**config.mk**
```make
export PLATFORM = ihp-sg13g2
export DESIGN_NAME = hash_table_requester
export DESIGN_NICKNAME = d
export VERILOG_FILES = /design/src/rtl/hash_table_requester_pkg.sv /design/src/rtl/sync_fifo.sv /design/src/rtl/hash_table_requester.sv
export SDC_FILE = /design/constraint.sdc
export NUM_CORES = 1
export LEC_CHECK = 0
export BUFFER_PORTS_ARGS = -buffer_cell sg13g2_buf_2
export CAP_MARGIN = 20
export CORE_ASPECT_RATIO = 1.2
export CORE_MARGIN = 20
export CORE_UTILIZATION = 51
export CTS_CLUSTER_SIZE = 8
export DETAILED_ROUTE_END_ITERATION = 8
export PLACE_DENSITY = 0.77
export SETUP_SLACK_MARGIN = 0.15
export SKIP_LAST_GASP = 1
export SLEW_MARGIN = 20
export SYNTH_ARGS = -nofsm -noshare
export SYNTH_HDL_FRONTEND = slang
export SYNTH_SLANG_ARGS = --single-unit
```
**constraint.sdc**
```tcl
create_clock -name clk -period 1.3 [get_ports clk]
set_input_delay 0.065 -clock clk [delete_from_list [all_inputs] [get_ports clk]]
set_output_delay 0.065 -clock clk [all_outputs]
set_load 0.02 [all_outputs]
```
**src/rtl/hash_table_requester_pkg.sv**
```systemverilog
// Shared definitions for the hash table requester.
// Holds the table op encoding, the response status encoding and the
// helper that turns the per-op table flags into a response status.
package hash_table_requester_pkg;

   localparam logic [1:0] OP_NOP    = 2'b00;
   localparam logic [1:0] OP_READ   = 2'b01;
   localparam logic [1:0] OP_WRITE  = 2'b10;
   localparam logic [1:0] OP_DELETE = 2'b11;

   typedef enum logic [1:0] {
      ST_OK        = 2'b00,
      ST_NOT_FOUND = 2'b01,
      ST_NO_SPACE  = 2'b10,
      ST_NO_TARGET = 2'b11
   } rsp_status_e;

   // Only the flag that belongs to the op is looked at; the others are
   // don't-care for that op.
   function automatic rsp_status_e map_status(input logic [1:0] op,
                                              input logic       no_element_found,
                                              input logic       no_write_space,
                                              input logic       no_deletion_target);
      rsp_status_e st;
      st = ST_OK;
      case (op)
         OP_READ:   if (no_element_found)   st = ST_NOT_FOUND;
         OP_WRITE:  if (no_write_space)     st = ST_NO_SPACE;
         OP_DELETE: if (no_deletion_target) st = ST_NO_TARGET;
         default:   st = ST_OK;
      endcase
      return st;
   endfunction

endpackage

```
**src/rtl/sync_fifo.sv**
```systemverilog
// Synchronous single-clock FIFO.
// Ports:
//   clk, reset        - clock, synchronous active-high reset (clears pointers/count)
//   push_i, din_i     - write strobe and data; ignored when full
//   pop_i             - read strobe; ignored when empty
//   dout_o            - head entry (valid while empty_o is low)
//   empty_o, full_o   - status
//   count_o           - current occupancy
// DEPTH must be a power of two so the pointers wrap naturally.
module sync_fifo #(
   parameter int WIDTH = 8,
   parameter int DEPTH = 4
) (
   input  logic                     clk,
   input  logic                     reset,
   input  logic                     push_i,
   input  logic [WIDTH-1:0]         din_i,
   input  logic                     pop_i,
   output logic [WIDTH-1:0]         dout_o,
   output logic                     empty_o,
   output logic                     full_o,
   output logic [$clog2(DEPTH):0]   count_o
);

   localparam int AW = $clog2(DEPTH);

   logic [WIDTH-1:0] mem_q [DEPTH];
   logic [WIDTH-1:0] mem_d [DEPTH];
   logic [AW-1:0]    wr_ptr_q, wr_ptr_d;
   logic [AW-1:0]    rd_ptr_q, rd_ptr_d;
   logic [AW:0]      count_q, count_d;
   logic             do_push, do_pop;

   always_comb begin
      do_push  = push_i && !full_o;
      do_pop   = pop_i && !empty_o;
      mem_d    = mem_q;
      wr_ptr_d = wr_ptr_q;
      rd_ptr_d = rd_ptr_q;
      count_d  = count_q;
      if (do_push) begin
         mem_d[wr_ptr_q] = din_i;
         wr_ptr_d        = wr_ptr_q + 1'b1;
      end
      if (do_pop) begin
         rd_ptr_d = rd_ptr_q + 1'b1;
      end
      // Simultaneous push and pop leave the occupancy unchanged.
      if (do_push && !do_pop) begin
         count_d = count_q + 1'b1;
      end else if (do_pop && !do_push) begin
         count_d = count_q - 1'b1;
      end
   end

   // Storage is not reset; only the pointers and count define validity.
   always_ff @(posedge clk) begin
      mem_q <= mem_d;
   end

   always_ff @(posedge clk) begin
      if (reset) begin
         wr_ptr_q <= '0;
         rd_ptr_q <= '0;
         count_q  <= '0;
      end else begin
         wr_ptr_q <= wr_ptr_d;
         rd_ptr_q <= rd_ptr_d;
         count_q  <= count_d;
      end
   end

   assign dout_o  = mem_q[rd_ptr_q];
   assign empty_o = (count_q == '0);
   assign full_o  = (count_q == (AW+1)'(DEPTH));
   assign count_o = count_q;

endmodule

```
**src/rtl/hash_table_requester.sv**
```systemverilog
// Issues read/write/delete ops to a fixed-latency hash table and returns
// one response per op, in issue order, through a small response FIFO.
//
// Handshakes (both sides): a beat transfers on a rising edge where valid
// and ready are both high. A source holds its payload stable while valid
// is high and ready is low. req_ready_o depends only on internal state,
// reset, req_key_i and req_op_i, never on req_valid_i.
//
// Ports:
//   clk, reset                 - clock, synchronous active-high reset
//   req_valid_i/req_ready_o    - request handshake
//   req_op_i/key_i/data_i      - op (01 rd, 10 wr, 11 del; 00 never accepted), key, payload
//   tbl_op_o/key_o/data_o      - registered op to the table, zero when idle
//   tbl_read_data_i, tbl_no_*  - table results, valid RESP_LATENCY cycles after the op
//   rsp_valid_o/rsp_ready_i    - response handshake
//   rsp_op_o/key_o/data_o      - completed op, its key, read data (OK reads only)
//   rsp_status_o               - 00 OK, 01 NOT_FOUND, 10 NO_SPACE, 11 NO_TARGET
//   busy_o                     - any op in flight or response queued
module hash_table_requester
   import hash_table_requester_pkg::*;
#(
   parameter int KEY_WIDTH      = 2,
   parameter int DATA_WIDTH     = 32,
   parameter int RESP_LATENCY   = 3,
   parameter int RSP_FIFO_DEPTH = 4
) (
   input  logic                  clk,
   input  logic                  reset,
   input  logic                  req_valid_i,
   output logic                  req_ready_o,
   input  logic [1:0]            req_op_i,
   input  logic [KEY_WIDTH-1:0]  req_key_i,
   input  logic [DATA_WIDTH-1:0] req_data_i,
   output logic [1:0]            tbl_op_o,
   output logic [KEY_WIDTH-1:0]  tbl_key_o,
   output logic [DATA_WIDTH-1:0] tbl_data_o,
   input  logic [DATA_WIDTH-1:0] tbl_read_data_i,
   input  logic                  tbl_no_element_found_i,
   input  logic                  tbl_no_write_space_i,
   input  logic                  tbl_no_deletion_target_i,
   output logic                  rsp_valid_o,
   input  logic                  rsp_ready_i,
   output logic [1:0]            rsp_op_o,
   output logic [KEY_WIDTH-1:0]  rsp_key_o,
   output logic [DATA_WIDTH-1:0] rsp_data_o,
   output logic [1:0]            rsp_status_o,
   output logic                  busy_o
);

   localparam int ENTRY_W = 2 + KEY_WIDTH + 2 + DATA_WIDTH;
   localparam int CNT_W   = $clog2(RSP_FIFO_DEPTH) + 1;
   localparam int LAST    = RESP_LATENCY - 1;

   // Table launch register: holds an accepted op for exactly one cycle.
   logic [1:0]            tbl_op_q, tbl_op_d;
   logic [KEY_WIDTH-1:0]  tbl_key_q, tbl_key_d;
   logic [DATA_WIDTH-1:0] tbl_data_q, tbl_data_d;

   // Tag pipeline behind the launch register; the last stage lines up with
   // the cycle in which the table result for that op is valid.
   logic                  tag_valid_q [RESP_LATENCY];
   logic                  tag_valid_d [RESP_LATENCY];
   logic [1:0]            tag_op_q    [RESP_LATENCY];
   logic [1:0]            tag_op_d    [RESP_LATENCY];
   logic [KEY_WIDTH-1:0]  tag_key_q   [RESP_LATENCY];
   logic [KEY_WIDTH-1:0]  tag_key_d   [RESP_LATENCY];

   logic [15:0]           in_flight;
   logic                  hazard;
   logic                  credit_ok;
   logic                  accept;

   logic                  fifo_push, fifo_pop, fifo_empty, fifo_full;
   logic [CNT_W-1:0]      fifo_count;
   logic [ENTRY_W-1:0]    fifo_din, fifo_dout;
   rsp_status_e           done_status;
   logic [DATA_WIDTH-1:0] done_data;

   // Two ops conflict on the same key unless both are reads.
   function automatic logic conflicts(input logic [1:0] op_a,
                                      input logic [1:0] op_b);
      return (op_a != OP_READ) || (op_b != OP_READ);
   endfunction

   // Admission: count everything that will eventually occupy a FIFO slot
   // (launch register, tag stages, FIFO entries) and check key hazards.
   always_comb begin
      in_flight = '0;
      hazard    = 1'b0;
      if (tbl_op_q != OP_NOP) begin
         in_flight = in_flight + 16'd1;
         if ((tbl_key_q == req_key_i) && conflicts(tbl_op_q, req_op_i)) begin
            hazard = 1'b1;
         end
      end
      for (int i = 0; i < RESP_LATENCY; i++) begin
         if (tag_valid_q[i]) begin
            in_flight = in_flight + 16'd1;
            if ((tag_key_q[i] == req_key_i) && conflicts(tag_op_q[i], req_op_i)) begin
               hazard = 1'b1;
            end
         end
      end
      credit_ok   = (in_flight + 16'(fifo_count)) < 16'(RSP_FIFO_DEPTH);
      req_ready_o = !reset && (req_op_i != OP_NOP) && !hazard && credit_ok;
      accept      = req_valid_i && req_ready_o;
   end

   always_comb begin
      tbl_op_d   = OP_NOP;
      tbl_key_d  = '0;
      tbl_data_d = '0;
      if (accept) begin
         tbl_op_d   = req_op_i;
         tbl_key_d  = req_key_i;
         tbl_data_d = req_data_i;
      end
      tag_valid_d[0] = (tbl_op_q != OP_NOP);
      tag_op_d[0]    = tbl_op_q;
      tag_key_d[0]   = tbl_key_q;
      for (int i = 1; i < RESP_LATENCY; i++) begin
         tag_valid_d[i] = tag_valid_q[i-1];
         tag_op_d[i]    = tag_op_q[i-1];
         tag_key_d[i]   = tag_key_q[i-1];
      end
   end

   always_ff @(posedge clk) begin
      if (reset) begin
         tbl_op_q   <= OP_NOP;
         tbl_key_q  <= '0;
         tbl_data_q <= '0;
         for (int i = 0; i < RESP_LATENCY; i++) begin
            tag_valid_q[i] <= 1'b0;
            tag_op_q[i]    <= OP_NOP;
            tag_key_q[i]   <= '0;
         end
      end else begin
         tbl_op_q   <= tbl_op_d;
         tbl_key_q  <= tbl_key_d;
         tbl_data_q <= tbl_data_d;
         for (int i = 0; i < RESP_LATENCY; i++) begin
            tag_valid_q[i] <= tag_valid_d[i];
            tag_op_q[i]    <= tag_op_d[i];
            tag_key_q[i]   <= tag_key_d[i];
         end
      end
   end

   // Result capture for the tag in the last stage.
   always_comb begin
      done_status = map_status(tag_op_q[LAST], tbl_no_element_found_i,
                               tbl_no_write_space_i, tbl_no_deletion_target_i);
      done_data   = '0;
      if ((tag_op_q[LAST] == OP_READ) && (done_status == ST_OK)) begin
         done_data = tbl_read_data_i;
      end
      fifo_push = tag_valid_q[LAST] && !fifo_full;
      fifo_din  = {tag_op_q[LAST], tag_key_q[LAST], done_status, done_data};
      fifo_pop  = rsp_ready_i && !fifo_empty;
   end

   sync_fifo #(
      .WIDTH (ENTRY_W),
      .DEPTH (RSP_FIFO_DEPTH)
   ) u_rsp_fifo (
      .clk     (clk),
      .reset   (reset),
      .push_i  (fifo_push),
      .din_i   (fifo_din),
      .pop_i   (fifo_pop),
      .dout_o  (fifo_dout),
      .empty_o (fifo_empty),
      .full_o  (fifo_full),
      .count_o (fifo_count)
   );

   assign tbl_op_o    = tbl_op_q;
   assign tbl_key_o   = tbl_key_q;
   assign tbl_data_o  = tbl_data_q;

   // Fields are forced to zero while empty so stale storage never shows.
   assign rsp_valid_o = !fifo_empty;
   assign {rsp_op_o, rsp_key_o, rsp_status_o, rsp_data_o} =
      rsp_valid_o ? fifo_dout : '0;

   assign busy_o = (in_flight != 16'd0) || !fifo_empty;

endmodule

```
==> results of run 1 <==
-- critical path, stage by stage (launching register included) --
cell and delay, ns:
dfrbpq_1 0.17, nor2b_1 0.12, a21oi_1 0.11, a221oi_1 0.20, nand3b_1 0.20, buf_8 0.14
buf_16 0.08, inv_8 0.02, buf_8 0.06
-- cell type report --
cell class / instances / area share
clock buffers: 34 / 0.0554
inverters: 6 / 0.00294
repair buffers: 375 / 0.241
flip-flops and latches: 210 / 0.398
tie cells: 210 / 0.0589
multi-input cells: 560 / 0.244
-- path summary, 6_finish.rpt --
| check | startpoint | end | slack [ns] | depth (start not counted) |
|---|---|---|---|---|
| worst max-delay path | tag_op_q[0][0] | req_ready_o | -0.17 | 8 |
| worst min-delay path | tbl_read_data_i[21] | u_rsp_fifo.mem_q[59] | 0.01 | 3 |
| worst max register to register | tag_op_q[0][0] | tbl_data_o[2] | -0.14 | 10 |
| worst min register to register | tag_op_q[0][0] | tag_op_q[0][2] | 0.26 | 1 |
-- registers in the layout (all words and copies together), names as in the netlist --
name and flops:
tag_op_q 6, tag_valid_q 3, u_rsp_fifo.wr_ptr_q 2, tbl_data_o 32, tbl_op_o 2, tag_key_q 6, u_rsp_fifo.rd_ptr_q 2, u_rsp_fifo.count_o 3
u_rsp_fifo.mem_q 152, tbl_key_o 2
-- stage by stage --
stage / hold WS (ns) / power (mW) / setup TNS [ns] / cell area (um^2)
floorplan: 0.124 / 9.56 / 0 / 18900
global placement: 0.216 / 9.81 / 0 / 20400
detailed placement: 0.217 / 9.85 / 0 / 20400
CTS: 0.000904 / 15.5 / -0.848 / 24400
global route: 0.00670 / 16.0 / -10.25 / 25900
finish: 0.0136 / 15.6 / -3.58 / 25900
-- routing by layer --
metal	vias up	GRT usage	wire length, um
Metal4	0	0.000523	1020
Metal5	-	0	0
Metal3	192	0.147	16100
Metal1	3961	-	-
Metal2	3678	0.252	22800
-- cell families (layout without fill, tap and decap cells) --
logic type	count (synthesis)	in the layout	synth area share
other	1	210	0.000417
muxes	56	56	0.102
DFF	210	210	0.591
and+or+nand+nor	333	333	0.158
buffers and inverters	77	415	0.0538
AOI/OAI and AO/OA	159	159	0.0849
xor gates and xnor gates	12	12	0.0100
-- where the power goes --
group          total (mW)  internal, mW  switching [mW]
Clock                5.37          3.50            1.87
Combinational        1.36         0.792           0.564
Sequential           8.91          8.78           0.132
Total                15.6          13.1            2.56
-- Yosys cell counts, drive strengths merged --
cell type,n
nand3,5
tiehi,1
mux2,18
dfrbpq,210
nor4,1
or2,3
a22oi,4
nand2,175
a221oi,2
xor2,6
nor3,2
and4,1
or3,2
mux4,38
xnor2,6
nand2b,34
nor2b,21
nor2,46
o21ai,140
nand3b,3
buf,71
a21oi,10
and2,40
inv,6
a21o,3
-- repair_timing --
item	CTS	global route
endpoints found under the hold margin	102	15
setup endpoints to repair	171	214
pin swaps	35	68
resized for setup	140	156
cloned	0	0
hold buffers	64	4
setup buffers	37	15
==> summary.md, run 1 <==
| Metric | Value |
|---|---|
| CTS tree | built |
| Power Dens Cells | 604 nW/um^2 |
| Util after Layout | 0.784 |
| Worst rel slew slack | 0.916 |
| First-pass GRT wire length | 56,900 um |
| Setup ws final | -0.165 ns |
| Final setup viols | 41 |
| Worst setup SP type | flop |
| Detailed Route WL | 39,900 um |
| Non-Filler Instances | 1,395 |
| Largest cells by area after synthesis | dfrbpq_1 59%, mux4_1 8.3%, nand2_1 7.3%, o21ai_1 7.3%, and2_1 2.1% |
| Synth area leader | dfrbpq_1 |
| Gr ovfl total | 0 |
| Clock latency on the worst-skew pair | 0.30 ns |
| Placement row count | 52 |
| Area delta synth->final | 48.8% |
| I/O pin cnt | 152 |
| Leak | 765 nW |
| Commonest non-fill, non-tap cell in the layout | tiehi |
| Clk sinks | 210 |
| Avg Vias per Cell | 5.61 |
| Core ar. | 33,000 um^2 |
| Yosys cell types | 34 |
| Status | complete, but fails checks |
| Die Area | 50,600 um^2 |
| Multi-input logic area | 6310 um^2 |
| Min Tclk post-route | 1.47 ns |
| DR vias | 7,831 |
| Critical Path AT | 1.40 ns |
| DP HPWL | 24,600 um |
| Die outline width | 209 um |
| Seq/Total Area, Yosys | 0.591 |
| Htree depth | 2 |
| Seq cells post-synth | 210 |
| Pins over their fanout limit | 0 |
| Pin count of the biggest net entering global routing | 9 |
| Fillers | 1,057 |
| Initial antenna violation count | 0 |
| Root buf cell | buf_8 |
| FF/Latch Area | 10,300 um^2 |
| Die Y | 242 um |
| Num CTS Buffers | 32 |
| # DRC | 0 |
| RSZ-0062 raised after global routing | yes |
| Pre-CTS WS | 0.0795 ns |
| Tapcell Cnt | 0 |
| Final Cycle Share | 1.13 |
| Crit path required time | 1.24 ns |
| Setup Skew | 0.00757 ns |
| Commonest cells after routing, fill and taps aside | 210 x tiehi, 201 x dfrbpq_1, 159 x nand2_1 |
| Clock-pin slew on the worst setup and hold paths | 0.03 ns |
| Inserted Diodes | 0 |
| Hold Path Class | in -> reg |
| Crit-path max FO | 2 |
| Failing checks | setup timing |
| Initial core utilization | 0.527 |
| Setup CP Type | reg -> out |
| Clock Path Buffers | 3 |
| PortBufs | 151 |
| Initial DRC count | 438 |
| Mapped Avg Cell Area | 20.5 um^2 |
| TritonRoute pass-1 iters | 4 |
| Avg WL per Cell | 28.6 um |
| Cell count after synthesis | 848 |
| Remaining antenna violation count | 0 |
| GPL Wtd Cong | 0.584 |
| Tot GR Track Use | 0.0973 |
| Pins Over Slew Limit | 0 |
| Crit. End Element | output pin |
| Nets | 1,470 |
| Placed cell count | 1,241 |
| Max Clk Rate | 682 MHz |
| Layout cell share with drive strength beyond 1 | 0.267 |
| Area fraction of the dominant cell type after synthesis | 0.591 |
| Yosys warnings | 4 |
| MaxCap Viol Count | 0 |
| Vias in the first global route | 8,016 |
| Final hold vios | 0 |
| Worst slew pin tran | 0.210 ns |
| Peak supply drop | 0.00719 V |
| Cell Area, Synth | 17,400 um^2 |
(Power assumes the default switching activity.)
==> inputs of run 2 (changes only) <==
--- a/config.mk
+++ b/config.mk
@@ -7,13 +7,15 @@
 export LEC_CHECK = 0
 export BUFFER_PORTS_ARGS = -buffer_cell sg13g2_buf_2
 export CAP_MARGIN = 20
+export CELL_PAD_IN_SITES_DETAIL_PLACEMENT = 1
+export CELL_PAD_IN_SITES_GLOBAL_PLACEMENT = 1
 export CORE_ASPECT_RATIO = 1.2
 export CORE_MARGIN = 20
-export CORE_UTILIZATION = 51
+export CORE_UTILIZATION = 47
 export CTS_CLUSTER_SIZE = 8
 export DETAILED_ROUTE_END_ITERATION = 8
-export PLACE_DENSITY = 0.77
-export SETUP_SLACK_MARGIN = 0.15
+export PLACE_DENSITY = 0.84
+export SETUP_SLACK_MARGIN = 0.3
 export SKIP_LAST_GASP = 1
 export SLEW_MARGIN = 20
 export SYNTH_ARGS = -nofsm -noshare
==> run 2 against run 1 <==
  * The run still ends with setup timing unresolved
  * First-iteration DRC count grew 70%
  * Total power grew 2.1%
  * Setup slack lost 0.031 ns
==> summary.md, run 2 (synthesis results as in run 1) <==
| Metric | Value |
|---|---|
| Status | complete, but fails checks |
| Failing checks | setup timing |
| Root buf cell | buf_8 |
| Most common cell type on the critical path | buf_16 |
| Commonest non-fill, non-tap cell in the layout | tiehi |
| Reg-to-reg setup timing slack | -0.20 ns (-0.06 ns) |
| Area delta synth->final | 56.9% |
| Die outline width | 216 um (+3.4%) |
| Slowest cell on the critical path | nand3_1 |
| Clk sinks | 210 (unchanged) |
| Initial core utilization | 0.478 (-0.0492) |
| Core ar. | 36,400 um^2 (+10%) |
| TritonRoute pass-1 iters | 4 (unchanged) |
| Hold_ws | 0.0296 ns (+0.0160 ns) |
| Clock Path Buffers | 3 (unchanged) |
| Worst slew pin tran | 0.223 ns (+0.0132 ns) |
| Critical Path AT | 1.64 ns (+0.24 ns) |
| Die Area | 54,100 um^2 (+7.0%) |
| Max Clk Rate | 668 MHz (-2.1%) |
| CP Launch Point | u_rsp_fifo.count_o[0] |
| DP HPWL | 26,500 um (+7.8%) |
| FF/Latch Area | 10,300 um^2 (about the same) |
| Peak supply drop | 0.0102 V (+41%) |
| Layout cell share with drive strength beyond 1 | 0.320 (+0.0532) |
| Avg Vias per Cell | 6.32 (+13%) |
| DRT Metal2 WL | 34,100 um (+49%) |
| Hold Path Class | in -> reg |
| Placed cell count | 1,237 (-0.32%) |
| Final hold vios | 0 (unchanged) |
| Min Tclk post-route | 1.50 ns (+0.0312 ns) |
| Multi-input logic area | 6510 um^2 (+3.2%) |
| Crit-path max cell delay | 0.24 ns (+0.04 ns) |
| Initial DRC count | 743 (+70%) |
| Pins over their fanout limit | 0 (unchanged) |
| Util after Layout | 0.750 (-0.0341) |
| Placement row count | 55 (+5.8%) |
| PnR Total Power | 16.0 mW (+2.1%) |
| Vias in the first global route | 8,672 (+8.2%) |
| Gr ovfl total | 0 (unchanged) |
| Pre-CTS WS | -0.00924 ns (-0.0887 ns) |
| Area after DPL | 20,400 um^2 (+0.20%) |
| CTS tree | built |
| Setup ws final | -0.196 ns (-0.0312 ns) |
| Setup TNS | -11.69 ns (-8.11 ns) |
| Power Dens Cells | 584 nW/um^2 (-3.3%) |
| Pin count of the biggest net entering global routing | 9 (unchanged) |
| Commonest cells after routing, fill and taps aside | 210 x tiehi, 200 x dfrbpq_1, 140 x o21ai_1 |
| WL Metal3 | 21,100 um (+31%) |
| Reg-to-reg critical path startpoint | u_rsp_fifo.count_o[0] |
| Num CTS Buffers | 32 (unchanged) |
| PortBufs | 151 (unchanged) |
| Inserted Diodes | 0 (unchanged) |
| Crit-path max FO | 8 (+6) |
| First-pass GRT wire length | 70,200 um (+23%) |
| # DRC | 0 (unchanged) |
| Die Y | 251 um (+3.5%) |
| R2r worst-path depth | 10 (unchanged) |
| Non-Filler Instances | 1,416 (+1.5%) |
| MaxCap Viol Count | 0 (unchanged) |
| Crit path required time | 1.45 ns (+0.21 ns) |
| WL Metal4 | 2630 um (+160%) |
| GPL Wtd Cong | 0.570 (-2.4%) |
| RSZ-0062 raised after global routing | yes |
| Worst setup SP type | flop |
| Setup Skew | 0.00787 ns (+0.000295 ns) |
| Clock-pin slew on the worst setup and hold paths | 0.03 ns (about the same) |
| Worst Setup EP | u_rsp_fifo.mem_q[14] |
| DR vias | 8,948 (+14%) |
| Setup CP Type | reg -> reg |
| Avg WL per Cell | 40.9 um (+43%) |
| I/O pin cnt | 152 (unchanged) |
| Crit. End Element | flop |
| Max reg flops | 152 (unchanged) |
| Remaining antenna violation count | 0 (unchanged) |
| Clock latency on the worst-skew pair | 0.31 ns (about the same) |
| Htree depth | 2 (unchanged) |
| Nets | 1,491 (+1.4%) |
| Crit-path cells | buf_8, buf_16, nor2b_2, buf_2, a21oi_2, nand3_1, buf_2, buf_16, buf_16, o21ai_1 |
| R2r endpoint | u_rsp_fifo.mem_q[14] |
| Detailed Route WL | 57,900 um (+45%) |
| Initial antenna violation count | 0 (unchanged) |
| Tapcell Cnt | 0 (unchanged) |
| Leak | 725 nW (-5.2%) |
| Finished Cell Area | 27,300 um^2 (+5.5%) |
| Tot GR Track Use | 0.115 (+0.0175) |
| Final Cycle Share | 1.15 (+0.0240) |
| Worst rel slew slack | 0.911 (-0.00527) |
| Reg with most FFs | u_rsp_fifo.mem_q |
| Pins Over Slew Limit | 0 (unchanged) |
| Final setup viols | 142 (+250%) |
| Fillers | 1,892 (+79%) |
run 2: final cells by class:
| class | instances | share of cell area |
|---|---|---|
| flip-flops and latches | 210 | 0.377 |
| clock buffers | 34 | 0.0525 |
| inverters | 6 | 0.00259 |
| tie cells | 210 | 0.0558 |
| multi-input cells | 560 | 0.238 |
| repair buffers | 396 | 0.273 |
run 2: worst min-delay path by stage:
stage,start,to,slack [ns],depth (start not counted)
after floorplan,reset,tag_op_q[0][0],0.12,1
after global placement,req_data_i[29],tbl_data_o[29],0.22,3
after detailed placement,req_data_i[1],tbl_data_o[1],0.22,3
after CTS,tbl_read_data_i[20],u_rsp_fifo.mem_q[20],0.00005,3
after global routing,tbl_read_data_i[21],u_rsp_fifo.mem_q[21],0.01,3
final,tbl_read_data_i[21],u_rsp_fifo.mem_q[21],0.03,3
run 2: timing repair:
action                                 4_1_cts  5_1_grt
pin swaps                                   76       58
setup endpoints to repair                  231      234
resized for setup                          257      168
endpoints found under the hold margin      143        2
hold buffers                                71        1
setup buffers                               50       23
run 2: critical path, delay by kind of cell (launching register included):
kind / cells / cell delay, ns
AND/OR/NAND/NOR: 2 / 0.28
flip-flops: 1 / 0.20
AO/OA/AOI/OAI: 2 / 0.26
buffers and inverters: 6 / 0.59
run 2: power breakdown:
group	internal [mW]	switching [mW]	total, mW
Combinational	0.791	0.675	1.47
Sequential	8.77	0.168	8.94
Clock	3.51	2.04	5.55
Total	13.1	2.88	16.0
run 2: layer usage:
| metal | track usage | part of all wire |
|---|---|---|
| Metal2 | 0.320 | 0.59 |
| Metal5 | 0 | 0 |
| Metal3 | 0.152 | 0.37 |
| Metal4 | 0.00457 | 0.045 |
==> inputs of run 3 (changes only) <==
--- a/config.mk
+++ b/config.mk
@@ -11,10 +11,12 @@
 export CELL_PAD_IN_SITES_GLOBAL_PLACEMENT = 1
 export CORE_ASPECT_RATIO = 1.2
 export CORE_MARGIN = 20
-export CORE_UTILIZATION = 47
+export CORE_UTILIZATION = 48
+export CTS_BUF_LIST = sg13g2_buf_8
 export CTS_CLUSTER_SIZE = 8
 export DETAILED_ROUTE_END_ITERATION = 8
-export PLACE_DENSITY = 0.84
+export GPL_TIMING_DRIVEN = 0
+export PLACE_DENSITY_LB_ADDON = 0.1
 export SETUP_SLACK_MARGIN = 0.3
 export SKIP_LAST_GASP = 1
 export SLEW_MARGIN = 20
==> run 3 against run 2 <==
  * The run still ends with setup timing unresolved
  * Critical path depth grew 5
  * Combinational power grew 5%
  * Global-route usage increased by 1.4 points
  * Die area is 1.7% lower
  * Clock power shrank 33%
  * First-iteration DRC count grew 24%
  * Total power is 11% lower
  * Sequential power about the same
  * Maximum frequency down 6.0%
  * Design area rose by 1.9%
  * Setup slack got worse by 0.096 ns
  * Hold slack lost 0.010 ns
==> summary.md, run 3 (synthesis results as in run 1) <==
| Metric | Value |
|---|---|
| Status | complete, but fails checks |
| Failing checks | setup timing |
| Initial core utilization | 0.492 (+0.0142) |
| Max Clk Rate | 628 MHz (-6.0%) |
| Core ar. | 35,400 um^2 (-2.9%) |
| MaxCap Viol Count | 0 (unchanged) |
| Vias in the first global route | 8,962 (+3.3%) |
| Clk sinks | 210 (unchanged) |
| Final Cycle Share | 1.22 (+0.0738) |
| R2r endpoint | tbl_data_o[11] |
| Crit-path max FO | 8 (unchanged) |
| Pins Over Slew Limit | 0 (unchanged) |
| Gr ovfl total | 0 (unchanged) |
| Nets | 1,528 (+2.5%) |
| Crit path required time | 1.45 ns (about the same) |
| Die Area | 53,100 um^2 (-1.7%) |
| DR vias | 9,600 (+7.3%) |
| Reg-to-reg critical path startpoint | u_rsp_fifo.count_o[0] |
| Worst setup SP type | flop |
| Inserted Diodes | 0 (unchanged) |
| Placement row count | 54 (-1.8%) |
| Pins over their fanout limit | 0 (unchanged) |
| Setup TNS | -34.27 ns (-22.58 ns) |
| Area delta synth->final | 60.0% |
| Min Tclk post-route | 1.59 ns (+0.0959 ns) |
| Hold path startpoint | tbl_read_data_i[9] |
| Remaining antenna violation count | 0 (unchanged) |
| Hold path cells | 3 (unchanged) |
| Setup ws final | -0.292 ns (-0.0959 ns) |
| Leak | 623 nW (-14%) |
| DP HPWL | 29,400 um (+11%) |
| First-pass GRT wire length | 75,900 um (+8.1%) |
| CTS tree | built |
| Avg WL per Cell | 44.4 um (+8.7%) |
| Initial DRC count | 918 (+24%) |
| CP top delay family | buffers and inverters |
| Critical Path AT | 1.74 ns (+0.10 ns) |
| Htree depth | 2 (unchanged) |
| Hold Crit Endpoint | u_rsp_fifo.mem_q[123] |
| Final setup viols | 229 (+61%) |
| Most common cell type on the critical path | buf_16 |
| Clock-pin slew on the worst setup and hold paths | 0.04 ns (about the same) |
| R2r worst-path depth | 15 (+5) |
| Reg with most FFs | u_rsp_fifo.mem_q |
| TritonRoute pass-1 iters | 5 (+1) |
| Peak supply drop | 0.00493 V (-51%) |
| Final hold vios | 0 (unchanged) |
| Root buf cell | buf_8 |
| Pin count of the biggest net entering global routing | 9 (unchanged) |
| Clock latency on the worst-skew pair | 0.28 ns (-0.03 ns) |
| Tapcell Cnt | 0 (unchanged) |
| Die Y | 249 um (-0.88%) |
| Reg-to-reg setup timing slack | -0.29 ns (-0.10 ns) |
| Crit-path cells | buf_8, buf_16, buf_1, a21oi_1, or3_1, a22oi_1, nand3b_1, buf_4, buf_16, buf_1, buf_8, buf_16, buf_16, buf_16, nor2_2 |
| Crit-path max cell delay | 0.20 ns (-0.04 ns) |
| I/O pin cnt | 152 (unchanged) |
| Commonest non-fill, non-tap cell in the layout | tiehi |
| Max reg flops | 152 (unchanged) |
| Buf/Inv on CP | 10 (+4) |
| Setup Skew | 0.0134 ns (+0.00552 ns) |
| RSZ-0062 raised after global routing | yes |
| Avg Vias per Cell | 6.61 (+4.6%) |
| PortBufs | 148 (-2.0%) |
| Hold_ws | 0.0195 ns (-0.0101 ns) |
| Detailed Route WL | 64,600 um (+12%) |
| # DRC | 0 (unchanged) |
| Commonest cells after routing, fill and taps aside | 210 x tiehi, 206 x dfrbpq_1, 140 x buf_2, 140 x o21ai_1, 107 x buf_8 |
| Worst slew pin tran | 0.250 ns (+0.0263 ns) |
| Power Dens Cells | 510 nW/um^2 (-13%) |
| Crit. End Element | flop |
| Layout cell share with drive strength beyond 1 | 0.334 (+0.0139) |
| Hold Path Class | in -> reg |
| GPL Wtd Cong | 0.563 (-1.2%) |
| Die outline width | 214 um (-0.85%) |
| Initial antenna violation count | 0 (unchanged) |
| Num CTS Buffers | 32 (unchanged) |
| Worst rel slew slack | 0.900 (-0.0105) |
| Setup CP Type | reg -> reg |
| Tot GR Track Use | 0.129 (+0.0142) |
| Clock Path Buffers | 3 (unchanged) |
| Slowest cell on the critical path | dfrbpq_2 |
==> run 3: cell count changes in the layout (fill, tap and decap cells not counted), sizes merged <==
cell	before	now
inv	6	7
dlygate4sd3	72	59
buf	358	407
==> run 3: timing repair <==
action / in CTS / in global routing
endpoints found under the setup margin: 233 / 235
hold endpoints to repair: 106 / 2
gates resized for setup: 360 / 154
hold buffers: 58 / 1
setup buffers: 52 / 44
pin swaps: 58 / 35
==> run 3: area by class of cell <==
cell class,count,area [um^2]
Clock buffer,33,778
Timing Repair Buffer,362,6550
Inverter,6,81.6
Multi-Input combinational cell,560,6520
Clock inverter,1,18.1
Buffer,71,2060
Tie cell,210,1520
Fill cell,1805,7540
Sequential cell,210,10300
==> run 3: report_power, final <==
group          internal, mW  switching, mW  total (mW)
Combinational         0.829          0.713        1.54
Sequential             8.75          0.180        8.93
Clock                  1.89           1.84        3.73
Total                  11.5           2.73        14.2
==> run 3: through the flow <==
stage | setup slack, ns | area [um^2] | util | total power [mW] | std cells
5_1_grt | -0.362 | 27800 | 0.787 | 14.5 | 1453
3_5_place_dp | -0.613 | 20700 | 0.585 | 9.87 | 1264
3_3_place_gp | 0.0746 | 20300 | 0.573 | 9.81 | 1205
6_report | -0.292 | 27800 | 0.787 | 14.2 | 1453
2_1_floorplan | 0.253 | 18900 | - | 9.56 | 1057
4_1_cts | -0.184 | 26100 | 0.737 | 13.7 | 1408
==> run 3: worst max path at each step <==
stage,start,endpoint,slack (ns),cells after the start
5_1_grt,tag_valid_q[0][2],u_rsp_fifo.mem_q[118],-0.36,14
4_1_cts,u_rsp_fifo.count_o[0],req_ready_o,-0.18,12
6_report,u_rsp_fifo.count_o[0],tbl_data_o[11],-0.29,15
2_1_floorplan,u_rsp_fifo.count_o[2],u_rsp_fifo.mem_q[94],0.25,7
3_3_place_gp,u_rsp_fifo.rd_ptr_q[1],rsp_data_o[26],0.07,5
3_5_place_dp,u_rsp_fifo.count_o[1],u_rsp_fifo.mem_q[92],-0.61,11
==> run 3: metal layers <==
layer / track usage / vias to the layer above / wire length (um)
Metal2: 0.365 / 4964 / 36500
Metal4: 0.00706 / 8 / 5010
Metal1: - / 4084 / -
Metal3: 0.166 / 544 / 23000
Metal5: 0 / - / 60
==> run 3: tightest hold or removal path: stages <==
cell and delay (ns):
buf_2 0.06, nand2_2 0.06, o21ai_1 0.06
